**src/rtl/scatter_sched_pkg.sv**
```systemverilog
// Shared state encoding and count-width helpers for batch issuers.
package scatter_sched_pkg;

  typedef enum logic {
    IDLE  = 1'b0,
    ISSUE = 1'b1
  } state_e;

  // Width of an offset into a batch of n entries.
  function automatic int ofs_width(input int n);
    return $clog2(n);
  endfunction

  // Width of a count that can reach n inclusive (n a power of two).
  function automatic int cnt_width(input int n);
    return $clog2(n) + 1;
  endfunction

endpackage

```
**src/rtl/cnt_bits.sv**
```systemverilog
// Prefix popcounts: pre[j] = number of set bits in bits[j-1:0]; pre[N] is the total.
module cnt_bits #(
  parameter int N = 8,
  parameter int W = $clog2(N + 1)
) (
  input  logic [N-1:0]       bits,
  output logic [N:0][W-1:0]  pre
);

  always_comb begin
    pre[0] = '0;
    for (int j = 0; j < N; j++) begin
      pre[j+1] = pre[j] + W'(bits[j]);
    end
  end

endmodule

```
**src/rtl/scatter.sv**
```systemverilog
// Packs consecutive input entries (from offset) into the selected output slots, lowest slot first.
// Purely combinational; unselected slots drive zero.
module scatter #(
  parameter int DATA   = 32,
  parameter int IN     = 4,
  parameter int OUT    = 8,
  parameter bit OFFSET = 1'b1,
  parameter bit ACT    = 1'b1,
  parameter int OW     = $clog2(IN)
) (
  input  logic [IN-1:0][DATA-1:0]  in_data,
  input  logic [OW-1:0]            offset,
  input  logic [OUT-1:0]           sel,
  output logic [OUT-1:0]           out_valid,
  output logic [OUT-1:0][DATA-1:0] out_data
);

  logic [OUT-1:0] sel_act;
  logic [OW-1:0]  base;
  logic [OW-1:0]  idx;

  assign sel_act = ACT ? sel : ~sel;
  assign base    = OFFSET ? offset : '0;

  always_comb begin
    out_valid = '0;
    out_data  = '0;
    idx       = base;
    for (int j = 0; j < OUT; j++) begin
      if (sel_act[j]) begin
        out_valid[j] = 1'b1;
        out_data[j]  = in_data[idx];
        idx          = idx + OW'(1);
      end
    end
  end

endmodule

```
**src/rtl/scatter_sched_slot_limit.sv**
```systemverilog
// Keeps only the first `remaining` free slots (lowest index first) and reports how many were kept.
module slot_limit #(
  parameter int OUT = 8,
  parameter int CW  = 3
) (
  input  logic [OUT-1:0] slot_free,
  input  logic [CW-1:0]  remaining,
  output logic [OUT-1:0] sel,
  output logic [CW-1:0]  n
);

  localparam int PW = $clog2(OUT + 1);

  logic [OUT:0][PW-1:0] pre;
  logic [PW-1:0]        rem_ext;

  cnt_bits #(.N(OUT), .W(PW)) u_cnt (
    .bits (slot_free),
    .pre  (pre)
  );

  assign rem_ext = PW'(remaining);

  always_comb begin
    sel = '0;
    for (int j = 0; j < OUT; j++) begin
      sel[j] = slot_free[j] && (pre[j] < rem_ext);
    end
  end

  // Total is only narrowed when it is below remaining, so it always fits CW bits there.
  assign n = (pre[OUT] < rem_ext) ? pre[OUT][CW-1:0] : remaining;

endmodule

```
**src/rtl/scatter_sched.sv**
```systemverilog
// Holds one batch and issues it in order into free downstream slots; issue starts the cycle after accept.
// Backpressure: in_ready only in IDLE without flush; downstream slots commit with no per-slot stall.
module scatter_sched
  import scatter_sched_pkg::*;
#(
  parameter int DATA = 32,
  parameter int IN   = 4,
  parameter int OUT  = 8
) (
  input  logic                      clk,
  input  logic                      reset,
  input  logic                      flush,
  input  logic                      in_valid,
  output logic                      in_ready,
  input  logic [cnt_width(IN)-1:0]  in_cnt,
  input  logic [IN-1:0][DATA-1:0]   in_data,
  input  logic [OUT-1:0]            slot_free,
  output logic [OUT-1:0]            out_valid,
  output logic [OUT-1:0][DATA-1:0]  out_data,
  output logic                      busy,
  output logic                      done
);

  localparam int OFS = ofs_width(IN);
  localparam int CW  = cnt_width(IN);

  state_e                state, state_nxt;
  logic [IN-1:0][DATA-1:0] held;
  logic [CW-1:0]         cnt;
  logic [OFS-1:0]        issued;

  logic                  active;
  logic                  accept;
  logic [CW-1:0]         remaining;
  logic [CW-1:0]         clamped;
  logic [OUT-1:0]        sel;
  logic [CW-1:0]         n;

  assign remaining = cnt - {1'b0, issued};
  assign clamped   = (in_cnt > CW'(IN)) ? CW'(IN) : in_cnt;

  // Flush masks the free vector so it also suppresses the same-cycle issue.
  slot_limit #(.OUT(OUT), .CW(CW)) u_limit (
    .slot_free (slot_free & {OUT{active}}),
    .remaining (remaining),
    .sel       (sel),
    .n         (n)
  );

  scatter #(
    .DATA(DATA), .IN(IN), .OUT(OUT), .OFFSET(1'b1), .ACT(1'b1), .OW(OFS)
  ) u_scatter (
    .in_data   (held),
    .offset    (issued),
    .sel       (sel),
    .out_valid (out_valid),
    .out_data  (out_data)
  );

  always_comb begin
    state_nxt = state;
    in_ready  = 1'b0;
    busy      = 1'b0;
    active    = 1'b0;
    done      = 1'b0;
    accept    = 1'b0;
    case (state)
      IDLE: begin
        in_ready = ~flush;
        accept   = in_valid && ~flush;
        if (accept && (in_cnt != '0)) state_nxt = ISSUE;
      end
      ISSUE: begin
        busy   = 1'b1;
        active = ~flush;
        done   = active && (n == remaining);
        if (flush || done) state_nxt = IDLE;
      end
      default: state_nxt = IDLE;
    endcase
  end

  always_ff @(posedge clk or posedge reset) begin
    if (reset) begin
      state  <= IDLE;
      held   <= '0;
      cnt    <= '0;
      issued <= '0;
    end else begin
      state <= state_nxt;
      if (accept && (in_cnt != '0)) begin
        held   <= in_data;
        cnt    <= clamped;
        issued <= '0;
      end else if (state == ISSUE) begin
        if (flush || done) begin
          cnt    <= '0;
          issued <= '0;
        end else begin
          issued <= issued + n[OFS-1:0];
        end
      end
    end
  end

endmodule
```
**config.mk**
```make
export PLATFORM = ihp-sg13g2
export DESIGN_NAME = scatter_sched
export DESIGN_NICKNAME = d
export VERILOG_FILES = /design/src/rtl/scatter_sched_pkg.sv /design/src/rtl/cnt_bits.sv /design/src/rtl/scatter.sv /design/src/rtl/scatter_sched_slot_limit.sv /design/src/rtl/scatter_sched.sv
export SDC_FILE = /design/constraint.sdc
export NUM_CORES = 1
export LEC_CHECK = 0
export BUFFER_PORTS_ARGS = -buffer_cell sg13g2_buf_2
export CAP_MARGIN = 15
export CORE_UTILIZATION = 46
export DETAILED_ROUTE_END_ITERATION = 16
export PLACE_DENSITY = 0.69
export SYNTH_ARGS = -nofsm -noshare
export SYNTH_HDL_FRONTEND = slang
export SYNTH_SLANG_ARGS = --single-unit
```
**constraint.sdc**
```tcl
create_clock -name clk -period 4.4 [get_ports clk]
set_input_delay 1.1 -clock clk [delete_from_list [all_inputs] [get_ports clk]]
set_output_delay 1.1 -clock clk [all_outputs]
set_load 0.05 [all_outputs]
```
==> results of run 1 <==
-- registers in the layout (all words and copies together) (netlist names) --
signal  flops
issued      2
state       1
held      128
cnt         3
-- per-stage QoR --
step           utilization  total power, uW  setup TNS (ps)
5_1_grt              0.632            10500          -26560
6_report             0.632            10100           -9470
3_5_place_dp         0.562             8010          -20500
3_3_place_gp         0.562             7890          -11410
2_1_floorplan            -             6630           -2670
4_1_cts              0.604             9770           -6480
-- power groups by stage --
stage,combinational (uW),sequential (uW),clock [uW]
after floorplan,4370,2260,0
after global placement,5450,2440,0
after detailed placement,5550,2460,0
after CTS,5730,2450,1590
after global routing,6350,2490,1660
final,6070,2460,1590
-- placed cells by master (no fill, tap or decap), drive strengths merged, types with 18 or more instances in the layout --
| cell | synthesis | final |
|---|---|---|
| a221oi | 21 | 21 |
| nand3 | 21 | 21 |
| inv | 57 | 63 |
| mux4 | 189 | 189 |
| a22oi | 44 | 44 |
| a21o | 31 | 31 |
| buf | 300 | 987 |
| and2 | 232 | 232 |
| nand2 | 48 | 48 |
| o21ai | 75 | 75 |
| dfrbpq | 134 | 134 |
| nor2 | 69 | 69 |
| mux2 | 190 | 190 |
| a21oi | 88 | 88 |
| nor3 | 36 | 36 |
| nor2b | 29 | 29 |
| nand2b | 20 | 20 |
| xnor2 | 18 | 18 |
-- metal layers --
layer / share of wire / vias to the layer above
Metal1: - / 7496
Metal2: 0.48 / 7905
Metal3: 0.44 / 879
Metal4: 0.079 / 15
Metal5: 0.00059 / -
-- cell type report --
type | instances | share of cell area
Inverter | 57 | 0.00937
Timing Repair Buffer | 938 | 0.285
Sequential cell | 134 | 0.176
Multi-Input combinational cell | 1143 | 0.489
Clock buffer | 49 | 0.0403
Clock inverter | 6 | 0.000874
-- logic make-up (layout without fill, tap and decap cells) --
kind of cell	after synthesis	in the layout	synth area share
buffers and inverters	357	1050	0.110
AND/OR/NAND/NOR	480	480	0.155
XOR/XNOR	25	25	0.0132
multiplexers	379	379	0.387
flip-flops	134	134	0.238
AO/OA/AOI/OAI	259	259	0.0972
-- worst paths after layout --
path	to	slack, ps	cells after the start
max	out_data[251]	-260	21
min	held[24]	310	1
max reg2reg	cnt[0]	2210	15
min reg2reg	held[24]	310	1
max in group asynchronous	held[126]	2460	5
min in group asynchronous	held[103]	1300	3
-- worst reg2reg max path: stages (launching register included) --
cell and delay, ps:
dfrbpq_1 230, buf_1 180, inv_1 190, o21ai_1 110
a221oi_1 260, buf_1 190, a21oi_2 70, buf_1 90
buf_1 70, and2_1 90, a21oi_1 70, o21ai_1 80
buf_1 100, and2_1 110, nor2_1 150, o21ai_1 90
-- timing repair --
action                                  4_1_cts  5_1_grt
hold buffers                                  0        0
endpoints found under the setup margin      132      187
gates resized for setup                     112      220
pin swaps                                    39       60
setup buffers                                23       33
==> impl_metrics.prom, run 1 <==
# TYPE chip_impl_metric gauge
chip_impl_metric{name="number_of_warning_messages_in_the_yosys_log",unit=""} 1
chip_impl_info{name="cts_tree",value="built"} 1
chip_impl_metric{name="worst_ep_required_time",unit="ps"} 3300
chip_impl_metric{name="tapCellCount",unit=""} 0
chip_impl_metric{name="wl_metal4",unit="um"} 7250
chip_impl_metric{name="hold_slack",unit="ps"} 312
chip_impl_metric{name="power.internal",unit="uW"} 6520
chip_impl_info{name="yosys.cell_count.top_type",value="and2_1"} 1
chip_impl_info{name="worstSetupEndpointType",value="primary output"} 1
chip_impl_info{name="timing.critical_path.slowest_stage_cell",value="mux2_2"} 1
chip_impl_metric{name="power_frac_clock",unit=""} 0.158
chip_impl_metric{name="final_nets",unit=""} 2466
chip_impl_metric{name="drv_fanout",unit=""} 1
chip_impl_metric{name="swShare",unit=""} 0.356
chip_impl_metric{name="grt_first_pass_wirelength",unit="um"} 130000
chip_impl_metric{name="cts-buffers-inserted",unit=""} 49
chip_impl_metric{name="grt_use_metal2",unit=""} 0.356
chip_impl_metric{name="slew-limit-headroom",unit=""} 0.774
chip_impl_info{name="outcome",value="complete, but fails checks"} 1
chip_impl_info{name="min-delay-start",value="held[24]"} 1
chip_impl_info{name="synthDominantAreaCellType",value="mux4_1"} 1
chip_impl_metric{name="groute.layer.metal4.usage",unit=""} 0.00973
chip_impl_metric{name="critPathArrivalTime",unit="ps"} 3560
chip_impl_info{name="synth_top_flop_cell",value="dfrbpq_1"} 1
chip_impl_info{name="yosys-top-cells-count",value="and2_1 (232), buf_1 (217), mux2_1 (190)"} 1
chip_impl_metric{name="period_utilization",unit=""} 1.06
chip_impl_metric{name="grt_pass1_vias",unit=""} 16000
chip_impl_metric{name="detailroute.via_count",unit=""} 16300
chip_impl_metric{name="cts.sink_count",unit=""} 134
chip_impl_metric{name="cellPowerDensity",unit="mW/mm^2"} 271
chip_impl_metric{name="achievable-frequency",unit="GHz"} 0.214
chip_impl_metric{name="cp.buffers_inverters",unit=""} 9
chip_impl_metric{name="area.growth.synth_to_final",unit="%"} 35.6
chip_impl_metric{name="maxCapViolCount",unit=""} 0
chip_impl_metric{name="finalWorstPathRequiredPeriod",unit="ps"} 4660
chip_impl_metric{name="peakVddDrop",unit="V"} 0.00530
chip_impl_info{name="r2r-start",value="issued[1]"} 1
chip_impl_metric{name="finalNonFillerCells",unit=""} 2327
chip_impl_metric{name="n_fill_cell",unit=""} 2816
chip_impl_metric{name="placed_area",unit="sq mm"} 0.0332
chip_impl_metric{name="clkTransAtPathRegs",unit="ps"} 20
chip_impl_metric{name="grt-ovfl-total",unit=""} 0
chip_impl_metric{name="num_antenna_cells",unit=""} 0
chip_impl_metric{name="die_area",unit="sq mm"} 0.0782
chip_impl_metric{name="post-place-ws",unit="ps"} -303
chip_impl_metric{name="gr-usage-metal3",unit=""} 0.231
chip_impl_metric{name="finalSetupViolations",unit=""} 87
chip_impl_metric{name="metal3RoutedLength",unit="um"} 40400
chip_impl_metric{name="cell_count_post_placement",unit=""} 2220
chip_impl_metric{name="die_h",unit="um"} 280
chip_impl_metric{name="area_occupied_by_multi_input_gates",unit="sq mm"} 0.0183
chip_impl_metric{name="syn_nets",unit=""} 1777
chip_impl_metric{name="drv_slew",unit=""} 0
chip_impl_metric{name="htree_num_levels",unit=""} 5
chip_impl_metric{name="number_of_antenna_violations_at_the_first_check_in_global_routing",unit=""} 0
chip_impl_info{name="worst-setup-path-type",value="input pin to primary output"} 1
chip_impl_metric{name="number_of_drc_markers_after_the_initial_detailed_route_iteration",unit=""} 1517
chip_impl_metric{name="yosys_reg_bits",unit=""} 134
chip_impl_metric{name="postRouteAntennaNets",unit=""} 0
chip_impl_metric{name="final_critical_path_setup_slack",unit="ps"} -264
chip_impl_metric{name="tightestPinTransition",unit="ps"} 568
chip_impl_info{name="timing.hold.worst.class",value="register to register"} 1
chip_impl_metric{name="finish.instance_area",unit="sq mm"} 0.0374
chip_impl_metric{name="synthesis.area_per_instance",unit="sq um"} 16.9
chip_impl_metric{name="sequential_area",unit="sq mm"} 0.00656
chip_impl_metric{name="power.share.combinational",unit=""} 0.600
chip_impl_metric{name="slowest_cell_delay_on_critical_path",unit="ps"} 250
chip_impl_metric{name="grt_start_max_net_pins",unit=""} 17
chip_impl_info{name="post_synth_main_area_contributors",value="mux4_1 (26%), dfrbpq_1 (24%), mux2_1 (13%), and2_1 (7.6%), buf_1 (5.7%)"} 1
chip_impl_info{name="cell_by_cell_trace_of_the_critical_path",value="buf_2 -> nand2b_1 -> buf_4 -> o21ai_1 -> nand4_1 -> buf_2 -> nand2_2 -> buf_2 -> nand3_1 -> buf_1 -> a21oi_2 -> nor4_2 -> nor4_2 -> buf_2 -> mux2_2 -> buf_8 -> buf_8 -> a21oi_2 -> a21oi_2 -> o21ai_1 -> buf_4"} 1
chip_impl_metric{name="io_buffers",unit=""} 409
chip_impl_info{name="crit_family",value="buffers and inverters"} 1
chip_impl_metric{name="postSynthCellCount",unit=""} 1634
chip_impl_metric{name="skew",unit="ps"} 11.9
chip_impl_metric{name="layout-drive-gt1-share",unit=""} 0.318
chip_impl_info{name="rsz0062_at_grt",value="true"} 1
chip_impl_metric{name="fp.dieW",unit="um"} 280
chip_impl_info{name="cts-root-buf",value="buf_8"} 1
chip_impl_metric{name="route.detailed.drc",unit=""} 0
chip_impl_metric{name="drt-vias-per-instance",unit=""} 7.00
chip_impl_info{name="startpoint_type",value="input pin"} 1
chip_impl_metric{name="rows",unit=""} 64
chip_impl_metric{name="synth_seq_area_share",unit=""} 0.238
chip_impl_metric{name="area_of_the_placeable_core",unit="sq mm"} 0.0591
chip_impl_metric{name="floorplan.io_pins",unit=""} 410
chip_impl_metric{name="route.detailed.wl_per_inst",unit="um"} 39.5
chip_impl_metric{name="post-dp-hpwl",unit="um"} 72000
chip_impl_metric{name="drt_first_pass_iters",unit=""} 5
chip_impl_metric{name="yosysUniqueCellTypes",unit=""} 39
chip_impl_info{name="crit_top_cell",value="buf_2"} 1
chip_impl_metric{name="worstPathMaxFanout",unit=""} 6
chip_impl_metric{name="metal2_length",unit="um"} 44300
chip_impl_metric{name="yosys.area.top_type_share",unit=""} 0.261
chip_impl_metric{name="initial_utilization",unit=""} 0.466
chip_impl_metric{name="power_switching",unit="uW"} 3610
chip_impl_info{name="startpoint",value="flush"} 1
chip_impl_metric{name="timing_hold_violations_final",unit=""} 0
chip_impl_metric{name="worst_skew_pair.late_latency",unit="ps"} 380
chip_impl_metric{name="power.sequential.fraction",unit=""} 0.243
chip_impl_metric{name="ctsLongestPathBuffers",unit=""} 3
chip_impl_metric{name="groute.usage.overall",unit=""} 0.146
chip_impl_info{name="failing_checks",value="fanout limit, setup timing"} 1
chip_impl_metric{name="power_leakage",unit="uW"} 1.74
chip_impl_metric{name="place.gp.congestion",unit=""} 0.620
chip_impl_metric{name="synth_area",unit="sq mm"} 0.0275
chip_impl_metric{name="route.final.wire_length",unit="um"} 92000
chip_impl_info{name="grt_busiest_layer",value="Metal2"} 1
(Power assumes the default switching activity.)
==> run 2, diff against run 1 <==
==> constraint.sdc (replaced) <==
create_clock -name clk -period 4.4 [get_ports clk]
set_input_delay 0.88 -clock clk [delete_from_list [all_inputs] [get_ports clk]]
set_output_delay 0.88 -clock clk [all_outputs]
set_load 0.05 [all_outputs]
==> impl_metrics.prom, run 2 (synthesis gave the netlist of run 1 again) <==
# TYPE chip_impl_metric gauge
chip_impl_metric{name="rows",unit=""} 64
chip_impl_info{name="largest_registers",value="held: 128 flops, cnt: 3 flops, issued: 2 flops"} 1
chip_impl_metric{name="io_buffers",unit=""} 409
chip_impl_metric{name="route.detailed.drc",unit=""} 0
chip_impl_info{name="timing.critical_path.slowest_stage_cell",value="or4_1"} 1
chip_impl_metric{name="drv_slew",unit=""} 0
chip_impl_info{name="timing.hold.worst.class",value="register to register"} 1
chip_impl_metric{name="grt_first_pass_wirelength",unit="um"} 125000
chip_impl_metric{name="maxCapViolCount",unit=""} 0
chip_impl_metric{name="route.final.wire_length",unit="um"} 87800
chip_impl_metric{name="num_antenna_cells",unit=""} 0
chip_impl_metric{name="cts-hold-fix-buffers",unit=""} 0
chip_impl_metric{name="worst_ep_required_time",unit="ps"} 3520
chip_impl_metric{name="n_fill_cell",unit=""} 3212
chip_impl_metric{name="postRouteAntennaNets",unit=""} 0
chip_impl_metric{name="place.gp.congestion",unit=""} 0.606
chip_impl_info{name="cell_by_cell_trace_of_the_critical_path",value="buf_2 -> buf_1 -> nand3_1 -> a21oi_2 -> or4_1 -> o21ai_1 -> nand3_1 -> nand3_1 -> buf_4 -> buf_1 -> a221oi_1 -> nor4_2 -> buf_1 -> mux2_1 -> buf_8 -> buf_2 -> and2_1 -> a22oi_1 -> o21ai_1 -> buf_2"} 1
chip_impl_metric{name="slowest_cell_delay_on_critical_path",unit="ps"} 230
chip_impl_metric{name="final_critical_path_setup_slack",unit="ps"} 67.1
chip_impl_metric{name="cellPowerDensity",unit="mW/mm^2"} 283
chip_impl_metric{name="peakVddDrop",unit="V"} 0.00442
chip_impl_metric{name="area_occupied_by_multi_input_gates",unit="sq mm"} 0.0180
chip_impl_info{name="cts-root-buf",value="buf_8"} 1
chip_impl_metric{name="grt-ovfl-total",unit=""} 0
chip_impl_metric{name="initial_utilization",unit=""} 0.466
chip_impl_metric{name="number_of_antenna_violations_at_the_first_check_in_global_routing",unit=""} 0
chip_impl_metric{name="fin_tns_setup",unit="ps"} 0
chip_impl_metric{name="route.detailed.wl_per_inst",unit="um"} 39.6
chip_impl_metric{name="swShare",unit=""} 0.360
chip_impl_metric{name="htree_num_levels",unit=""} 5
chip_impl_info{name="worst-setup-path-type",value="input pin to primary output"} 1
chip_impl_metric{name="power.sequential.fraction",unit=""} 0.261
chip_impl_metric{name="metal2_length",unit="um"} 42200
chip_impl_info{name="outcome",value="complete, but fails checks"} 1
chip_impl_metric{name="tapCellCount",unit=""} 0
chip_impl_metric{name="drt_first_pass_iters",unit=""} 5
chip_impl_metric{name="grt_start_max_net_pins",unit=""} 17
chip_impl_metric{name="sequential_area",unit="sq mm"} 0.00656
chip_impl_metric{name="cts.sink_count",unit=""} 134
chip_impl_metric{name="fp.dieW",unit="um"} 280
chip_impl_metric{name="ctsLongestPathBuffers",unit=""} 3
chip_impl_metric{name="final_nets",unit=""} 2356
chip_impl_metric{name="wl_metal4",unit="um"} 5810
chip_impl_metric{name="finalSetupViolations",unit=""} 0
chip_impl_metric{name="worst_skew_pair.late_latency",unit="ps"} 380
chip_impl_metric{name="power.share.combinational",unit=""} 0.573
chip_impl_metric{name="die_h",unit="um"} 280
chip_impl_info{name="crit_family",value="buffers and inverters"} 1
chip_impl_metric{name="finalWorstPathRequiredPeriod",unit="ps"} 4330
chip_impl_info{name="mostFrequentLayoutCell",value="buf_2"} 1
chip_impl_metric{name="power.internal",unit="uW"} 6090
chip_impl_metric{name="skew",unit="ps"} 12.6
chip_impl_metric{name="timing_hold_violations_final",unit=""} 0
chip_impl_metric{name="floorplan.io_pins",unit=""} 410
chip_impl_metric{name="period_utilization",unit=""} 0.985
chip_impl_metric{name="metal3RoutedLength",unit="um"} 39700
chip_impl_metric{name="critPathArrivalTime",unit="ps"} 3450
chip_impl_metric{name="slew-limit-headroom",unit=""} 0.687
chip_impl_metric{name="tightestPinTransition",unit="ps"} 785
chip_impl_metric{name="worstPathMaxFanout",unit=""} 8
chip_impl_metric{name="hold_slack",unit="ps"} 314
chip_impl_metric{name="area.growth.synth_to_final",unit="%"} 22.0
chip_impl_metric{name="achievable-frequency",unit="GHz"} 0.231
chip_impl_metric{name="post-place-ws",unit="ps"} -138
chip_impl_metric{name="post-dp-hpwl",unit="um"} 70200
chip_impl_info{name="cts_tree",value="built"} 1
chip_impl_metric{name="cp.buffers_inverters",unit=""} 8
chip_impl_metric{name="power_switching",unit="uW"} 3420
chip_impl_metric{name="finish.instance_area",unit="sq mm"} 0.0336
chip_impl_info{name="largest-register",value="held"} 1
chip_impl_metric{name="drt-vias-per-instance",unit=""} 7.05
chip_impl_metric{name="layout-drive-gt1-share",unit=""} 0.255
chip_impl_metric{name="final_core_density",unit=""} 0.568
chip_impl_info{name="worstSetupEndpointType",value="primary output"} 1
chip_impl_metric{name="die_area",unit="sq mm"} 0.0782
chip_impl_metric{name="drv_fanout",unit=""} 1
chip_impl_info{name="final_cell_mix",value="buf_2 (455), buf_1 (345), and2_1 (232)"} 1
chip_impl_metric{name="power_leakage",unit="uW"} 1.84
chip_impl_metric{name="largest_reg_flops",unit=""} 128
chip_impl_metric{name="detailroute.via_count",unit=""} 15600
chip_impl_info{name="startpoint_type",value="input pin"} 1
chip_impl_metric{name="number_of_drc_markers_after_the_initial_detailed_route_iteration",unit=""} 1220
chip_impl_metric{name="groute.usage.overall",unit=""} 0.141
chip_impl_metric{name="power_frac_clock",unit=""} 0.166
chip_impl_metric{name="grt_pass1_vias",unit=""} 15600
chip_impl_metric{name="cts-buffers-inserted",unit=""} 49
chip_impl_metric{name="area_of_the_placeable_core",unit="sq mm"} 0.0591
chip_impl_info{name="failing_checks",value="fanout limit"} 1
chip_impl_metric{name="clkTransAtPathRegs",unit="ps"} 30
chip_impl_metric{name="placed_area",unit="sq mm"} 0.0316
run 2: layer usage:
metal	global-route usage	share of wire
Metal2	0.337	0.48
Metal3	0.229	0.45
Metal4	0.00956	0.066
Metal5	0	0.00098
run 2: cell type report:
| type | count | share of cell area |
|---|---|---|
| Clock buffer | 49 | 0.0448 |
| Clock inverter | 6 | 0.000972 |
| Inverter | 57 | 0.0100 |
| Multi-Input combinational cell | 1143 | 0.536 |
| Sequential cell | 134 | 0.195 |
| Timing Repair Buffer | 828 | 0.212 |
run 2: stage by stage:
step / total power [uW] / cells
floorplan: 6600 / 1634
global placement: 7650 / 2124
detailed placement: 7720 / 2124
CTS: 9340 / 2183
global route: 9890 / 2217
finish: 9510 / 2217
run 2: repair_timing:
item                       in CTS  in global routing
setup endpoints to repair      54                132
gates cloned                    0                  0
setup buffers                   4                 34
gates resized for setup         4                 40
pin swaps                       5                 21
run 2: worst paths after layout:
path | start | end | slack, ps | cells after the start
worst max register to register | issued[0] | cnt[1] | 2360 | 11
worst min-delay path | held[2] | held[2] | 310 | 1
worst max-delay path | slot_free[1] | out_data[233] | 70 | 20
worst min register to register | held[2] | held[2] | 310 | 1
min in group asynchronous | reset | held[45] | 750 | 2
max in group asynchronous | reset | held[96] | 2560 | 6
run 2: power groups by stage:
| stage | registers, uW | logic, uW | clock network, uW |
|---|---|---|---|
| detailed placement | 2480 | 5230 | 0 |
| global placement | 2470 | 5180 | 0 |
| CTS | 2480 | 5280 | 1580 |
| floorplan | 2260 | 4340 | 0 |
| finish | 2490 | 5450 | 1580 |
| global route | 2520 | 5720 | 1650 |
==> run 3, diff against run 2 <==
Settings changed: PLACE_DENSITY 0.69 to 0.76.
==> impl_metrics.prom, run 3 (synthesis gave the netlist of run 1 again) <==
# TYPE chip_impl_metric gauge
chip_impl_info{name="timing.hold.worst.class",value="register to register"} 1
chip_impl_info{name="largest_registers",value="held: 128 flops, cnt: 3 flops, issued: 2 flops"} 1
chip_impl_info{name="failing_checks",value="fanout limit"} 1
chip_impl_metric{name="rows",unit=""} 64
chip_impl_metric{name="route.final.wire_length",unit="um"} 90000
chip_impl_metric{name="fin_tns_setup",unit="ps"} 0
chip_impl_metric{name="cell_count_post_placement",unit=""} 2125
chip_impl_metric{name="grt_pass1_vias",unit=""} 15800
chip_impl_metric{name="drv_fanout",unit=""} 1
chip_impl_metric{name="n_fill_cell",unit=""} 3130
chip_impl_metric{name="grt_first_pass_wirelength",unit="um"} 128000
chip_impl_metric{name="floorplan.io_pins",unit=""} 410
chip_impl_metric{name="place.gp.congestion",unit=""} 0.622
chip_impl_metric{name="post-dp-hpwl",unit="um"} 70900
chip_impl_metric{name="worstPathMaxFanout",unit=""} 8
chip_impl_metric{name="worst_skew_pair.late_latency",unit="ps"} 390
chip_impl_metric{name="metal3RoutedLength",unit="um"} 38600
chip_impl_info{name="rsz0062_at_grt",value="true"} 1
chip_impl_metric{name="achievable-frequency",unit="GHz"} 0.229
chip_impl_metric{name="finalSetupViolations",unit=""} 0
chip_impl_metric{name="worst_ep_required_time",unit="ps"} 3520
chip_impl_info{name="mostFrequentLayoutCell",value="buf_2"} 1
chip_impl_info{name="final_cell_mix",value="buf_2 (449), buf_1 (332), and2_1 (232)"} 1
chip_impl_metric{name="peakVddDrop",unit="V"} 0.00502
chip_impl_metric{name="ctsLongestPathBuffers",unit=""} 3
chip_impl_metric{name="die_h",unit="um"} 280
chip_impl_metric{name="p_total",unit="uW"} 9610
chip_impl_metric{name="grt-ovfl-total",unit=""} 0
chip_impl_metric{name="final_critical_path_setup_slack",unit="ps"} 38.6
chip_impl_metric{name="cts.sink_count",unit=""} 134
chip_impl_metric{name="groute.usage.overall",unit=""} 0.145
chip_impl_metric{name="largest_reg_flops",unit=""} 128
chip_impl_metric{name="sequential_area",unit="sq mm"} 0.00657
chip_impl_info{name="cts-root-buf",value="buf_8"} 1
chip_impl_metric{name="area_of_the_placeable_core",unit="sq mm"} 0.0591
chip_impl_metric{name="drt_first_pass_iters",unit=""} 5
chip_impl_metric{name="postRouteAntennaNets",unit=""} 0
chip_impl_metric{name="area.growth.synth_to_final",unit="%"} 22.7
chip_impl_metric{name="io_buffers",unit=""} 409
chip_impl_metric{name="power_leakage",unit="uW"} 1.85
chip_impl_metric{name="slew-limit-headroom",unit=""} 0.660
chip_impl_metric{name="finalNonFillerCells",unit=""} 2216
chip_impl_info{name="worstSetupEndpointType",value="primary output"} 1
chip_impl_metric{name="wl_metal4",unit="um"} 8070
chip_impl_metric{name="drv_slew",unit=""} 0
chip_impl_metric{name="timing_hold_violations_final",unit=""} 0
chip_impl_metric{name="number_of_antenna_violations_at_the_first_check_in_global_routing",unit=""} 0
chip_impl_metric{name="maxCapViolCount",unit=""} 0
chip_impl_metric{name="route.detailed.drc",unit=""} 0
chip_impl_metric{name="grt_start_max_net_pins",unit=""} 17
chip_impl_metric{name="htree_num_levels",unit=""} 5
chip_impl_metric{name="cts-buffers-inserted",unit=""} 49
chip_impl_metric{name="post-place-ws",unit="ps"} -149
chip_impl_metric{name="critPathArrivalTime",unit="ps"} 3480
chip_impl_metric{name="drt-vias-per-instance",unit=""} 7.26
chip_impl_info{name="outcome",value="complete, but fails checks"} 1
chip_impl_metric{name="detailroute.via_count",unit=""} 16100
chip_impl_metric{name="tightestPinTransition",unit="ps"} 853
chip_impl_metric{name="clkTransAtPathRegs",unit="ps"} 20
chip_impl_metric{name="tapCellCount",unit=""} 0
chip_impl_metric{name="cellPowerDensity",unit="mW/mm^2"} 284
chip_impl_metric{name="fp.dieW",unit="um"} 280
chip_impl_metric{name="route.detailed.wl_per_inst",unit="um"} 40.6
chip_impl_metric{name="final_nets",unit=""} 2355
chip_impl_metric{name="cts-hold-fix-buffers",unit=""} 0
chip_impl_metric{name="metal2_length",unit="um"} 43000
chip_impl_metric{name="initial_utilization",unit=""} 0.466
chip_impl_metric{name="layout-drive-gt1-share",unit=""} 0.264
chip_impl_metric{name="area_occupied_by_multi_input_gates",unit="sq mm"} 0.0181
chip_impl_info{name="startpoint_type",value="input pin"} 1
chip_impl_info{name="largest-register",value="held"} 1
chip_impl_metric{name="die_area",unit="sq mm"} 0.0782
chip_impl_metric{name="period_utilization",unit=""} 0.991
chip_impl_metric{name="finalWorstPathRequiredPeriod",unit="ps"} 4360
chip_impl_metric{name="hold_slack",unit="ps"} 312
chip_impl_metric{name="number_of_drc_markers_after_the_initial_detailed_route_iteration",unit=""} 1566
chip_impl_metric{name="num_antenna_cells",unit=""} 0
chip_impl_info{name="worst-setup-path-type",value="input pin to primary output"} 1
chip_impl_metric{name="skew",unit="ps"} 8.12
chip_impl_info{name="cts_tree",value="built"} 1
[run 3: cell types whose count changed in the layout (fill, tap and decap cells not counted), sizes merged]
cell,before,now
buf,877,876
[run 3: per-layer routing]
layer,global-route usage,part of all wire,vias to the layer above
Metal1,-,-,7268
Metal2,0.356,0.48,7780
Metal3,0.223,0.43,1008
Metal4,0.0153,0.090,36
Metal5,0.000622,0.0036,-
[run 3: worst max-delay path, cell delays in order]
cell and delay [ps]:
buf_2 60, buf_4 110, xnor2_1 150, xnor2_1 180, and4_1 220, a22oi_1 90
a221oi_1 150, buf_2 130, nor2_2 70, inv_4 50, a221oi_1 50, nor4_2 150
buf_2 140, buf_1 90, buf_4 160, buf_2 260, mux4_1 310, and2_1 90
buf_2 130
[run 3: cell type report]
class,count,share of cell area
Multi-Input combinational cell,1143,0.535
Timing Repair Buffer,827,0.215
Sequential cell,134,0.194
Clock buffer,49,0.0445
Inverter,57,0.00999
Clock inverter,6,0.000966
[run 3: through the flow]
| step | util | area [sq um] |
|---|---|---|
| 3_5_place_dp | 0.535 | 31600 |
| 4_1_cts | 0.563 | 33300 |
| 6_report | 0.572 | 33800 |
| 2_1_floorplan | - | 27500 |
| 5_1_grt | 0.572 | 33800 |
| 3_3_place_gp | 0.535 | 31600 |
[run 3: path summary, 6_finish.rpt]
check	depth (start not counted)	start	slack, ps	end
worst max register to register	12	issued[0]	2250	cnt[2]
worst min register to register	1	held[44]	310	held[44]
max in group asynchronous	5	reset	2530	held[62]
min in group asynchronous	2	reset	990	held[13]
worst min-delay path	1	held[44]	310	held[44]
worst max-delay path	19	slot_free[1]	40	out_data[200]
[run 3: timing repair]
item / in CTS / in global routing
endpoints found under the setup margin: 59 / 120
gates resized for setup: 8 / 69
pin swaps: 5 / 31
setup buffers: 9 / 27
[run 3: power breakdown]
group	internal, uW	switching, uW
logic	2820	2720
clock network	1080	514
registers	2190	285
total	6100	3520
